`src/rtl/alu_pkg.sv`:
```
// Shared constants for the ALU add/sub datapath.
//   WORD_W  : datapath width
//   GRP_W   : carry-lookahead group width
//   SAT_POS : most positive signed word, used when a sum overflows upward
//   SAT_NEG : most negative signed word, used when a sum overflows downward
package alu_pkg;
    localparam int unsigned WORD_W = 16;
    localparam int unsigned GRP_W  = 4;
    localparam logic [WORD_W-1:0] SAT_POS = 16'h7FFF;
    localparam logic [WORD_W-1:0] SAT_NEG = 16'h8000;
endpackage : alu_pkg

```
`src/rtl/cla_4bit.sv`:
```
// 4-bit carry-lookahead group.
// Ports:
//   a, b (in, 4)  : group operand bits
//   cin  (in, 1)  : carry into bit 0 of the group
//   s    (out, 4) : group sum bits
//   P    (out, 1) : group propagate (carry passes through the whole group)
//   G    (out, 1) : group generate (group creates a carry on its own)
// Internal carries are formed directly from g/p terms, so no bit waits on
// the carry of its neighbour.
module cla_4bit
    import alu_pkg::*;
(
    input  logic [GRP_W-1:0] a,
    input  logic [GRP_W-1:0] b,
    input  logic             cin,
    output logic [GRP_W-1:0] s,
    output logic             P,
    output logic             G
);
    logic [GRP_W-1:0] g_s;
    logic [GRP_W-1:0] p_s;
    logic [GRP_W-1:0] c_s;

    assign g_s = a & b;
    assign p_s = a ^ b;

    // Flat lookahead carries into each bit position of the group.
    assign c_s[0] = cin;
    assign c_s[1] = g_s[0] | (p_s[0] & cin);
    assign c_s[2] = g_s[1] | (p_s[1] & g_s[0]) | (p_s[1] & p_s[0] & cin);
    assign c_s[3] = g_s[2] | (p_s[2] & g_s[1]) | (p_s[2] & p_s[1] & g_s[0])
                  | (p_s[2] & p_s[1] & p_s[0] & cin);

    assign s = p_s ^ c_s;
    assign P = &p_s;
    assign G = g_s[3] | (p_s[3] & g_s[2]) | (p_s[3] & p_s[2] & g_s[1])
             | (p_s[3] & p_s[2] & p_s[1] & g_s[0]);
endmodule : cla_4bit

```
`src/rtl/cla_addsub_16bit.sv`:
```
// 16-bit signed saturating adder/subtractor with registered N/Z/V flags.
// Ports:
//   clk     (in, 1)   : system clock
//   rst_n   (in, 1)   : asynchronous active-low reset, clears the flags
//   a, b    (in, 16)  : signed operands
//   sub     (in, 1)   : 0 = a+b, 1 = a-b
//   flag_en (in, 1)   : capture N/Z/V on the next rising clk edge
//   sum     (out, 16) : saturated result, combinational
//   cout    (out, 1)  : raw carry out of bit 15, combinational (1 = no borrow on sub)
//   N, Z, V (out, 1)  : registered negative / zero / signed-overflow flags
module cla_addsub_16bit
    import alu_pkg::*;
(
    input  logic              clk,
    input  logic              rst_n,
    input  logic [WORD_W-1:0] a,
    input  logic [WORD_W-1:0] b,
    input  logic              sub,
    input  logic              flag_en,
    output logic [WORD_W-1:0] sum,
    output logic              cout,
    output logic              N,
    output logic              Z,
    output logic              V
);
    localparam int unsigned NGRP = WORD_W / GRP_W;

    logic [WORD_W-1:0] bb_s;
    logic [WORD_W-1:0] raw_s;
    logic [NGRP-1:0]   gp_s;
    logic [NGRP-1:0]   gg_s;
    logic [NGRP:0]     gc_s;
    logic              ovf_s;
    logic [WORD_W-1:0] sum_s;
    logic              n_r;
    logic              z_r;
    logic              v_r;

    // Subtraction is a + ~b + 1; the +1 enters as the carry-in.
    assign bb_s = b ^ {WORD_W{sub}};

    // Second-level lookahead: every group carry comes straight from P/G.
    assign gc_s[0] = sub;
    assign gc_s[1] = gg_s[0] | (gp_s[0] & sub);
    assign gc_s[2] = gg_s[1] | (gp_s[1] & gg_s[0]) | (gp_s[1] & gp_s[0] & sub);
    assign gc_s[3] = gg_s[2] | (gp_s[2] & gg_s[1]) | (gp_s[2] & gp_s[1] & gg_s[0])
                   | (gp_s[2] & gp_s[1] & gp_s[0] & sub);
    assign gc_s[4] = gg_s[3] | (gp_s[3] & gg_s[2]) | (gp_s[3] & gp_s[2] & gg_s[1])
                   | (gp_s[3] & gp_s[2] & gp_s[1] & gg_s[0])
                   | (gp_s[3] & gp_s[2] & gp_s[1] & gp_s[0] & sub);

    for (genvar gi = 0; gi < NGRP; gi++) begin : g_grp
        cla_4bit u_grp (
            .a   (a[gi*GRP_W +: GRP_W]),
            .b   (bb_s[gi*GRP_W +: GRP_W]),
            .cin (gc_s[gi]),
            .s   (raw_s[gi*GRP_W +: GRP_W]),
            .P   (gp_s[gi]),
            .G   (gg_s[gi])
        );
    end

    // Same-sign operands giving a result of the other sign means overflow.
    assign ovf_s = (a[WORD_W-1] == bb_s[WORD_W-1]) && (raw_s[WORD_W-1] != a[WORD_W-1]);

    // Saturation mux: clamp toward the sign of operand A on overflow.
    always_comb begin
        sum_s = raw_s;
        if (ovf_s && !a[WORD_W-1]) begin
            sum_s = SAT_POS;
        end else if (ovf_s && a[WORD_W-1]) begin
            sum_s = SAT_NEG;
        end else begin
            sum_s = raw_s;
        end
    end

    // Flag register: capture from the saturated result when enabled, else hold.
    always_ff @(posedge clk or negedge rst_n) begin
        if (!rst_n) begin
            n_r <= 1'b0;
            z_r <= 1'b0;
            v_r <= 1'b0;
        end else if (flag_en) begin
            n_r <= sum_s[WORD_W-1];
            z_r <= (sum_s == {WORD_W{1'b0}});
            v_r <= ovf_s;
        end else begin
            n_r <= n_r;
            z_r <= z_r;
            v_r <= v_r;
        end
    end

    assign sum  = sum_s;
    assign cout = gc_s[NGRP];
    assign N    = n_r;
    assign Z    = z_r;
    assign V    = v_r;
endmodule : cla_addsub_16bit

```
`config.mk`:
```
export PLATFORM = asap7
export DESIGN_NAME = cla_addsub_16bit
export DESIGN_NICKNAME = d
export VERILOG_FILES = /design/src/rtl/alu_pkg.sv /design/src/rtl/cla_4bit.sv /design/src/rtl/cla_addsub_16bit.sv
export SDC_FILE = /design/constraint.sdc
export NUM_CORES = 1
export LEC_CHECK = 0
export BUFFER_PORTS_ARGS = -buffer_cell BUFx2_ASAP7_75t_R
export CORE_MARGIN = 1
export CORE_UTILIZATION = 50
export CORNER = TC
export CTS_CLUSTER_SIZE = 10
export DETAILED_ROUTE_END_ITERATION = 6
export PLACE_DENSITY_LB_ADDON = 0.05
export SLEW_MARGIN = 5
export SYNTH_ARGS = -nofsm -noshare
export SYNTH_HDL_FRONTEND = slang
export SYNTH_SLANG_ARGS = --single-unit
```
`constraint.sdc`:
```
# times in ps, capacitances in fF
create_clock -name clk -period 960 [get_ports clk]
set_input_delay 48 -clock clk [delete_from_list [all_inputs] [get_ports clk]]
set_output_delay 48 -clock clk [all_outputs]
set_load 10 [all_outputs]
```
==> flow_summary.toml, run 1 <==
[outcome]
outcome = "finished clean"

[place]
port_buffers = 55
dp_slack_ps = 358
dp.cells = 331
hpwl_um = 448
placed_cell_area_sq_um = 30.8
place_congestion = 0.543

[worst_setup_path]
crit_arrival_ps = 561
rr_endpoint = "Z"
rr_worst_depth = 2
regToRegSetupSlack_ps = 849
cp_cell_sequence = "BUFx2, INVx1, OR3x1, NAND2x1, AND3x1, AO22x2, AND4x1, OR3x1, INVx2, OAI21x1, BUFx2"
path_depth = 11
crit_fanout = 33
startpoint_type = "primary input"
r2r-start = "Z"
crit_path_max_incr_delay_ps = 106
worst_path_max_delay_cell = "INVx1"
end_kind = "output port"
cp_top_family = "buffers and inverters"
crit_end = "sum[2]"
timing.critical_path.buf_inv = 4
crit_path_start = "sub"
worstPathRequired_ps = 912
path_class = "in -> out"

[timing]
period_share_pct = 63.4
report.final.hold_viol_count = 0
min_period_ps = 609
fmax_ghz = 1.64
worstMarginPinSlew_ps = 175
fin_ws_ps = 351
finClkSkew_ps = 0
slew_headroom_pct = 45.3
worst_hold_slack_ps = 4.76
rsz0062_at_grt = "no"
finalSetupViolations = 0
slew_violations = 0
fin_tns_setup_ps = 0

[yosys]
synth_comb_area_leader = "compound AO/OA/AOI/OAI gates"
async_reset_ff_share_pct = 100
seq_area_frac_synth_pct = 4.35
synth_compound_area_share_pct = 36.2
syn-mean-instance-area_sq_um = 0.112
synthAdderAreaFrac_pct = 4.35
synth-simple-area-share_pct = 19.9
ys.warnings.count = 1
synth_cell_types = 36
synthCells = 233
synth.ff_latch_count = 3
synth-xor-area-share_pct = 27.1
synth_flop_cell = "DFFASRHQNx1"
synth_area_sq_um = 26.2

[clock_network]
cts_max_level = 1
ctsLongestPathBuffers = 2
cts_tree = "built"
numCtsBuffers = 3
clkSinkCount = 3
hold_buffers = 0
cts_setup_buffers = 0
clk_pin_slew_ps = 9
insertion_delay_ps = 34
ctsResizeCount = 0
root_buffer = "BUFx2"

[final_layout]
post-route-util_pct = 61.7
area_growth_pct = 19.0
n_fill_cell = 340
stdcell_area_sq_um = 31.1
instances_no_fill = 335
num-nets-final = 323
diodes = 0
drive_gt1_share_pct = 48.8

[pwr]
power_leakage_nw = 22.2
total_power_mw = 0.0869
ir_drop_v = 0.000666
power_density_mw_per_mm2 = 2790

[drt]
post-route-drc-count = 0
viasPerCell = 6.75
drt-initial-drc-count = 40
wl_per_cell_um = 1.59
ant_nets = 0
routed_wl_um = 531
firstDrtPassIters = 4
dr_total_vias = 2260

[hold_path]
min_path_type = "in -> async"

[grt]
grt_first_pass_wirelength_um = 873
grtUsageTotal_pct = 7.53
overflow = 0
grt_pass1_vias = 2120
grt_max_degree = 34

[floorplan]
io_pins = 56
num_rows = 26
initial_utilization_pct = 51.9
core_area_sq_um = 50.4
die-area_sq_um = 85.2
die_h_um = 9.23
dieWidth_um = 9.23

[run]
drv_cap = 0
## layout make-up
type / count / area (sq um) / area share (%)
multi-input cells: 193 / 22.9 / 73.6
repair buffers: 55 / 4.01 / 12.9
well taps: 52 / 1.52 / 4.87
flip-flops and latches: 3 / 1.14 / 3.65
inverters: 25 / 1.14 / 3.65
clock buffers: 4 / 0.292 / 0.937
tie cells: 3 / 0.131 / 0.422
## placed cells by master (no fill, tap or decap), types with 2 or more instances in the layout
cell type    synthesis  routed
AO221x1             10      10
OA21x2               8       8
FAx1                 3       3
INVx1               23      23
OA211x2              8       8
XNOR2x2             25      25
XNOR2x1              3       3
OA22x2               2       2
NOR2x1               9       9
NAND2x1             10      10
AND3x1               8       8
AO32x1               4       4
AOI21x1              5       5
AOI22x1              3       3
OR4x1                2       2
DFFASRHQNx1          3       3
OR3x1                9       9
BUFx2                6      59
TIEHIx1              1       3
AND2x2              10      10
XOR2x2              16      16
AO21x1              36      36
NAND3x1              2       2
OR2x2                2       2
MAJx2                4       4
AND4x1               2       2
OAI21x1              7       7
## routing by layer
metal  track usage, %  part of all wire, %  up-vias  wire length (um)
M3               15.4                   48      133               253
M6                  0                    0        0                 0
M2               16.4                   38     1179               202
M7                  0                    0        -                 0
M1                  -                    -      913                 -
M4               1.90                  8.5       33                45
M5               2.68                  5.5        2                29
## state kept, by name (all words and copies together) (netlist names)
register	cells
Z	1
N	1
V	1
## synthesized netlist by cell type (2+ instances only)
cell type	number	area, sq um
FAx1	3	0.612
AO21x1	36	3.15
NAND2x1	10	0.875
NOR2x1	9	0.787
MAJx2	4	0.525
AOI22x1	3	0.437
AND2x2	10	0.875
OA211x2	8	0.933
AO221x1	10	1.46
AND3x1	8	0.700
OAI21x1	7	0.816
OR2x2	2	0.175
AOI21x1	5	0.583
OR4x1	2	0.204
OR3x1	9	0.787
BUFx3	4	0.350
AND4x1	2	0.204
XOR2x2	16	2.57
NAND3x1	2	0.321
XNOR2x2	25	4.01
OA21x2	8	0.816
BUFx2	6	0.437
AO32x1	4	0.467
XNOR2x1	3	0.525
OA22x2	2	0.292
INVx1	23	1.01
DFFASRHQNx1	3	1.14
## worst min path at each step
stage	endpoint	from	slack, ps	cells after the start
finish	Z	rst_n	5	1
detailed placement	N	rst_n	42	1
CTS	Z	rst_n	5	1
floorplan	N	rst_n	27	0
global placement	V	rst_n	42	1
global route	N	rst_n	4	1
## report_power, final
| group | total [mW] | switching, mW | internal (mW) |
|---|---|---|---|
| Clock | 0.00599 | 0.00184 | 0.00414 |
| Sequential | 0.00350 | 0.000207 | 0.00330 |
| Combinational | 0.0774 | 0.0469 | 0.0304 |
| Total | 0.0869 | 0.0490 | 0.0379 |
## cell families (layout without fill, tap and decap cells)
family | Yosys count | in the layout
AOI/OAI and AO/OA | 86 | 86
and+or+nand+nor | 56 | 56
xor gates and xnor gates | 44 | 44
buffers and inverters | 36 | 84
adders and majority gates | 7 | 7
DFF | 3 | 3
other | 1 | 3
No activity file was read; power rests on OpenSTA's default activity.
==> inputs of run 2 (changes only) <==
==> constraint.sdc (replaced) <==
# times in ps, capacitances in fF
create_clock -name clk -period 620 [get_ports clk]
set_input_delay 31 -clock clk [delete_from_list [all_inputs] [get_ports clk]]
set_output_delay 31 -clock clk [all_outputs]
set_load 10 [all_outputs]
==> run 2 against run 1 <==
Against the previous run:
- utilization is 0.49 points higher
- clock skew unchanged
- clock-buffer cell count did not move
- die area is the same
- register-to-register slack lost 340 ps
- combinational power is 55% higher
- total power is 55% higher
- sequential power rose by 55%
- global-route usage up 0.17 points
- final cell count increased by 0.90%
- worst hold slack got worse by 1.1 ps
- critical endpoint is now sum[12]
==> flow_summary.toml, run 2 (synthesized netlist as in run 1, its figures left out) <==
[timing]
fin_tns_setup_ps = 0
rsz0062_at_grt = "no"
fin_ws_ps = 149
min_period_ps = 471
finClkSkew_ps = 0
fmax_ghz = 2.12
worstMarginPinSlew_ps = 92.2
slew_headroom_pct = 71.2
finalSetupViolations = 0
slew_violations = 0
report.final.hold_viol_count = 0
period_share_pct = 76.0

[worst_setup_path]
startpoint_type = "primary input"
end_kind = "output port"
crit_arrival_ps = 440
crit_path_max_incr_delay_ps = 61
worst_path_max_delay_cell = "OR3x1"
crit_path_start = "sub"
path_class = "in -> out"
timing.critical_path.buf_inv = 5
worstPathRequired_ps = 589
cp_top_family = "buffers and inverters"
cp_cell_sequence = "BUFx2, INVx1, BUFx3, NOR3x1, OA21x2, OA21x2, OR3x1, AO221x1, OR3x1, INVx2, OAI21x1, BUFx2"
regToRegSetupSlack_ps = 511
crit_fanout = 12
r2r-start = "Z"

[clock_network]
cts_max_level = 1
cts_setup_buffers = 0
root_buffer = "BUFx2"
insertion_delay_ps = 34
clkSinkCount = 3
ctsLongestPathBuffers = 2
numCtsBuffers = 3
clk_pin_slew_ps = 9
cts_tree = "built"

[run]
drv_cap = 0

[drt]
wl_per_cell_um = 1.56
viasPerCell = 6.51
routed_wl_um = 528
dr_total_vias = 2201
ant_nets = 0
firstDrtPassIters = 4
drt-initial-drc-count = 44
post-route-drc-count = 0

[floorplan]
die_h_um = 9.23
num_rows = 26
die-area_sq_um = 85.2
initial_utilization_pct = 51.9
io_pins = 56
dieWidth_um = 9.23
core_area_sq_um = 50.4

[final_layout]
post-route-util_pct = 62.2
layout_common_cells = "BUFx2 (60), AO21x1 (36), XNOR2x2 (25)"
n_fill_cell = 330
multiInputGateArea_sq_um = 22.9
area_growth_pct = 20.0
drive_gt1_share_pct = 49.3
diodes = 0
num-nets-final = 326
seqCellArea_sq_um = 1.14
final_common_cell = "BUFx2"

[pwr]
power_density_mw_per_mm2 = 4290
power_leakage_nw = 22.5
ir_drop_v = 0.000790

[grt]
grt_first_pass_wirelength_um = 885
grt_pass1_vias = 2100
grtUsageTotal_pct = 7.69
grt_max_degree = 27
overflow = 0

[outcome]
outcome = "finished clean"

[place]
dp_slack_ps = 133
hpwl_um = 458
port_buffers = 55
place_congestion = 0.540

[hold_path]
min_path_type = "in -> async"
## run 2: worst paths after layout
path	to	cells past startpoint
min reg2reg	N	1
max	sum[12]	12
min	Z	2
max reg2reg	Z	2
min in group clk	V	2
max in group asynchronous	N	2
## run 2: cell type report
type / instances / area share (%)
clock buffer: 4 / 0.929
inverter: 25 / 3.62
multi-input combinational: 193 / 73.0
sequential: 3 / 3.62
tap: 52 / 4.83
tie: 3 / 0.418
timing repair buffer: 58 / 13.6
## run 2: per-layer routing
metal | track usage, % | part of all wire (%) | wire [um]
M5 | 2.78 | 5.3 | 28
M7 | 0 | 0 | 0
M6 | 0 | 0 | 0
M3 | 15.9 | 50 | 262
M2 | 16.5 | 38 | 202
M4 | 1.85 | 6.6 | 35
## run 2: through the flow
step                      hold slack [ps]  cells  instance area, sq um  total power [mW]
after global placement               24.9    333                  31.0             0.126
final                                3.71    338                  31.4             0.135
after CTS                            3.61    338                  31.4             0.136
after detailed placement             25.0    333                  31.0             0.126
after floorplan                      9.84    235                  26.2             0.105
after global routing                 3.58    338                  31.4             0.140
## run 2: where the power goes
part           total [mW]  internal [mW]  switching [mW]
sequential        0.00542        0.00510        0.000316
clock             0.00926        0.00642         0.00285
combinational       0.120         0.0473          0.0727
total               0.135         0.0589          0.0758
## run 2: repair_timing
item	4_1_cts	5_1_grt
hold buffers	1	0
hold endpoints to repair	3	0
gates resized for setup	0	0
==> inputs of run 3 (changes only) <==
--- a/config.mk
+++ b/config.mk
@@ -5,9 +5,10 @@
 export SDC_FILE = /design/constraint.sdc
 export NUM_CORES = 1
 export LEC_CHECK = 0
+export ABC_AREA = 1
 export BUFFER_PORTS_ARGS = -buffer_cell BUFx2_ASAP7_75t_R
 export CORE_MARGIN = 1
-export CORE_UTILIZATION = 50
+export CORE_UTILIZATION = 49
 export CORNER = TC
 export CTS_CLUSTER_SIZE = 10
 export DETAILED_ROUTE_END_ITERATION = 6
==> constraint.sdc (replaced) <==
# times in ps, capacitances in fF
create_clock -name clk -period 402 [get_ports clk]
set_input_delay 20.1 -clock clk [delete_from_list [all_inputs] [get_ports clk]]
set_output_delay 20.1 -clock clk [all_outputs]
set_load 10 [all_outputs]
==> run 3 against run 2 <==
Against the previous run:
- worst hold slack better by 4.6 ps
- non-clock buffer count is 4 higher
- flip-flop and latch count unchanged
- largest cell class unchanged
- clock skew unchanged
- sequential share of layout area barely moved
==> flow_summary.toml, run 3 <==
[outcome]
outcome = "finished clean"

[timing]
worst_hold_slack_ps = 8.34
finalSetupViolations = 0
fmax_ghz = 2.58
min_period_ps = 388
rsz0062_at_grt = "no"
fin_tns_setup_ps = 0
slew_headroom_pct = 76.1
slew_violations = 0
period_share_pct = 96.5
report.final.hold_viol_count = 0
fin_ws_ps = 14.2
worstMarginPinSlew_ps = 76.4
finClkSkew_ps = 0

[worst_setup_path]
worstPathRequired_ps = 382
path_depth = 12
worst_path_max_delay_cell = "XOR2x2"
crit_path_max_incr_delay_ps = 48
cp_top_family = "buffers and inverters"
rr_endpoint = "Z"
r2r-start = "Z"
regToRegSetupSlack_ps = 291
crit_path_start = "sub"
end_kind = "output port"
path_class = "in -> out"
startpoint_type = "primary input"
timing.critical_path.buf_inv = 3
crit_fanout = 17
crit_arrival_ps = 368
rr_worst_depth = 3
cp_cell_sequence = "BUFx3, XOR2x2, XNOR2x2, NOR2x1, NAND2x1, NOR2x1, NAND2x2, AOI21x1, BUFx3, NOR3x2, OAI21x1, BUFx2"
crit_end = "sum[13]"

[floorplan]
dieWidth_um = 9.14
io_pins = 56
die_h_um = 9.14
core_area_sq_um = 49.7
initial_utilization_pct = 50.2
die-area_sq_um = 83.4
num_rows = 26

[clock_network]
numCtsBuffers = 3
clk_pin_slew_ps = 9
root_buffer = "BUFx2"
cts_tree = "built"
cts_max_level = 1
clkSinkCount = 3
cts_setup_buffers = 0
insertion_delay_ps = 34
ctsLongestPathBuffers = 2

[pwr]
ir_drop_v = 0.00163
power_density_mw_per_mm2 = 8000
power_leakage_nw = 21.7

[drt]
ant_nets = 0
post-route-drc-count = 0
dr_wl_m4_um = 26
routed.top_layer = "M5"
firstDrtPassIters = 2
viasPerCell = 5.37
wl_m2_um = 173
wl_per_cell_um = 1.22
routed_wl_um = 414
dr_total_vias = 1820
drt-initial-drc-count = 29
wl_m3_um = 186

[grt]
grtUsageTotal_pct = 6.43
grt_first_pass_wirelength_um = 731
grt_pass1_vias = 1848
grt_max_degree = 18
overflow = 0

[place]
place_congestion = 0.530
port_buffers = 55
dp_slack_ps = -4.34
hpwl_um = 394

[final_layout]
diodes = 0
final_common_cell = "BUFx2"
num-nets-final = 327
layout_common_cells = "BUFx2 (60), XOR2x2 (35), INVx1 (33)"
post-route-util_pct = 62.4
drive_gt1_share_pct = 44.3
area_growth_pct = 24.3
n_fill_cell = 333

[hold_path]
min_path_type = "in -> async"

[yosys]
synth_area_leaders = "XOR2x2 (23%), NAND2x1 (12%), AOI21x1 (10%), OAI21x1 (10%), NOR2x1 (9.8%)"
ys.warnings.count = 1
synth.most_common_cell = "XOR2x2"
syn-mean-instance-area_sq_um = 0.112
synth_top_area_share_pct = 22.5
synth.ff_latch_count = 3
synth_common_cells = "XOR2x2 (35), INVx1 (33), NAND2x1 (33)"
synth_cell_types = 24
synth_area_sq_um = 24.9
synthCells = 222
synth_top_area_cell = "XOR2x2"
synth_flop_cell = "DFFASRHQNx1"
seq_area_frac_synth_pct = 4.56
async_reset_ff_share_pct = 100

[run]
drv_cap = 0
run 3: worst reg2reg max path, delay by kind of cell (launching register included):
kind,cells,stage delay [ps]
buf+inv,1,17
simple gates,1,13
flops,1,54
compound gates,1,9
run 3: per-layer routing:
metal | GRT usage (%) | vias up
M4 | 1.77 | 29
M1 | - | 807
M3 | 12.2 | 81
M7 | 0 | -
M5 | 2.55 | 0
M2 | 14.7 | 903
M6 | 0 | 0
run 3: layout make-up:
cell class | count | area (sq um) | share of cell area [%]
inverter | 34 | 1.53 | 4.94
timing repair buffer | 62 | 4.67 | 15.0
sequential | 3 | 1.14 | 3.67
tap | 52 | 1.52 | 4.89
clock buffer | 4 | 0.292 | 0.940
multi-input combinational | 181 | 21.7 | 70.1
tie | 3 | 0.131 | 0.423
run 3: logic make-up after synthesis:
logic type | after synthesis | synth area share (%)
and+or+nand+nor | 76 | 28.6
xor gates and xnor gates | 48 | 31.0
adders and majority gates | 3 | 2.45
buffers and inverters | 37 | 8.36
DFF | 3 | 4.56
other | 1 | 0.175
AOI/OAI and AO/OA | 54 | 24.9
run 3: report_power, final:
group,internal (mW),switching (mW)
clock,0.00989,0.00439
combinational,0.0809,0.144
sequential,0.00777,0.000750
total,0.0986,0.150
run 3: worst min path at each step:
stage | from | end | depth (start not counted)
after CTS | rst_n | V | 3
after global placement | rst_n | N | 1
after detailed placement | rst_n | V | 1
after global routing | rst_n | V | 3
final | rst_n | V | 3
after floorplan | rst_n | N | 0
run 3: repair_timing:
action	in CTS	in global routing
hold buffers	2	0
hold endpoints to repair	3	0
gates resized for setup	1	0
endpoints found under the setup margin	2	0
run 3: stage by stage:
| step | instances | cell area, sq um | total power [mW] |
|---|---|---|---|
| floorplan | 224 | 25.1 | 0.197 |
| global placement | 333 | 30.6 | 0.235 |
| detailed placement | 333 | 30.6 | 0.236 |
| CTS | 339 | 31.0 | 0.251 |
| global route | 339 | 31.0 | 0.258 |
| finish | 339 | 31.0 | 0.248 |
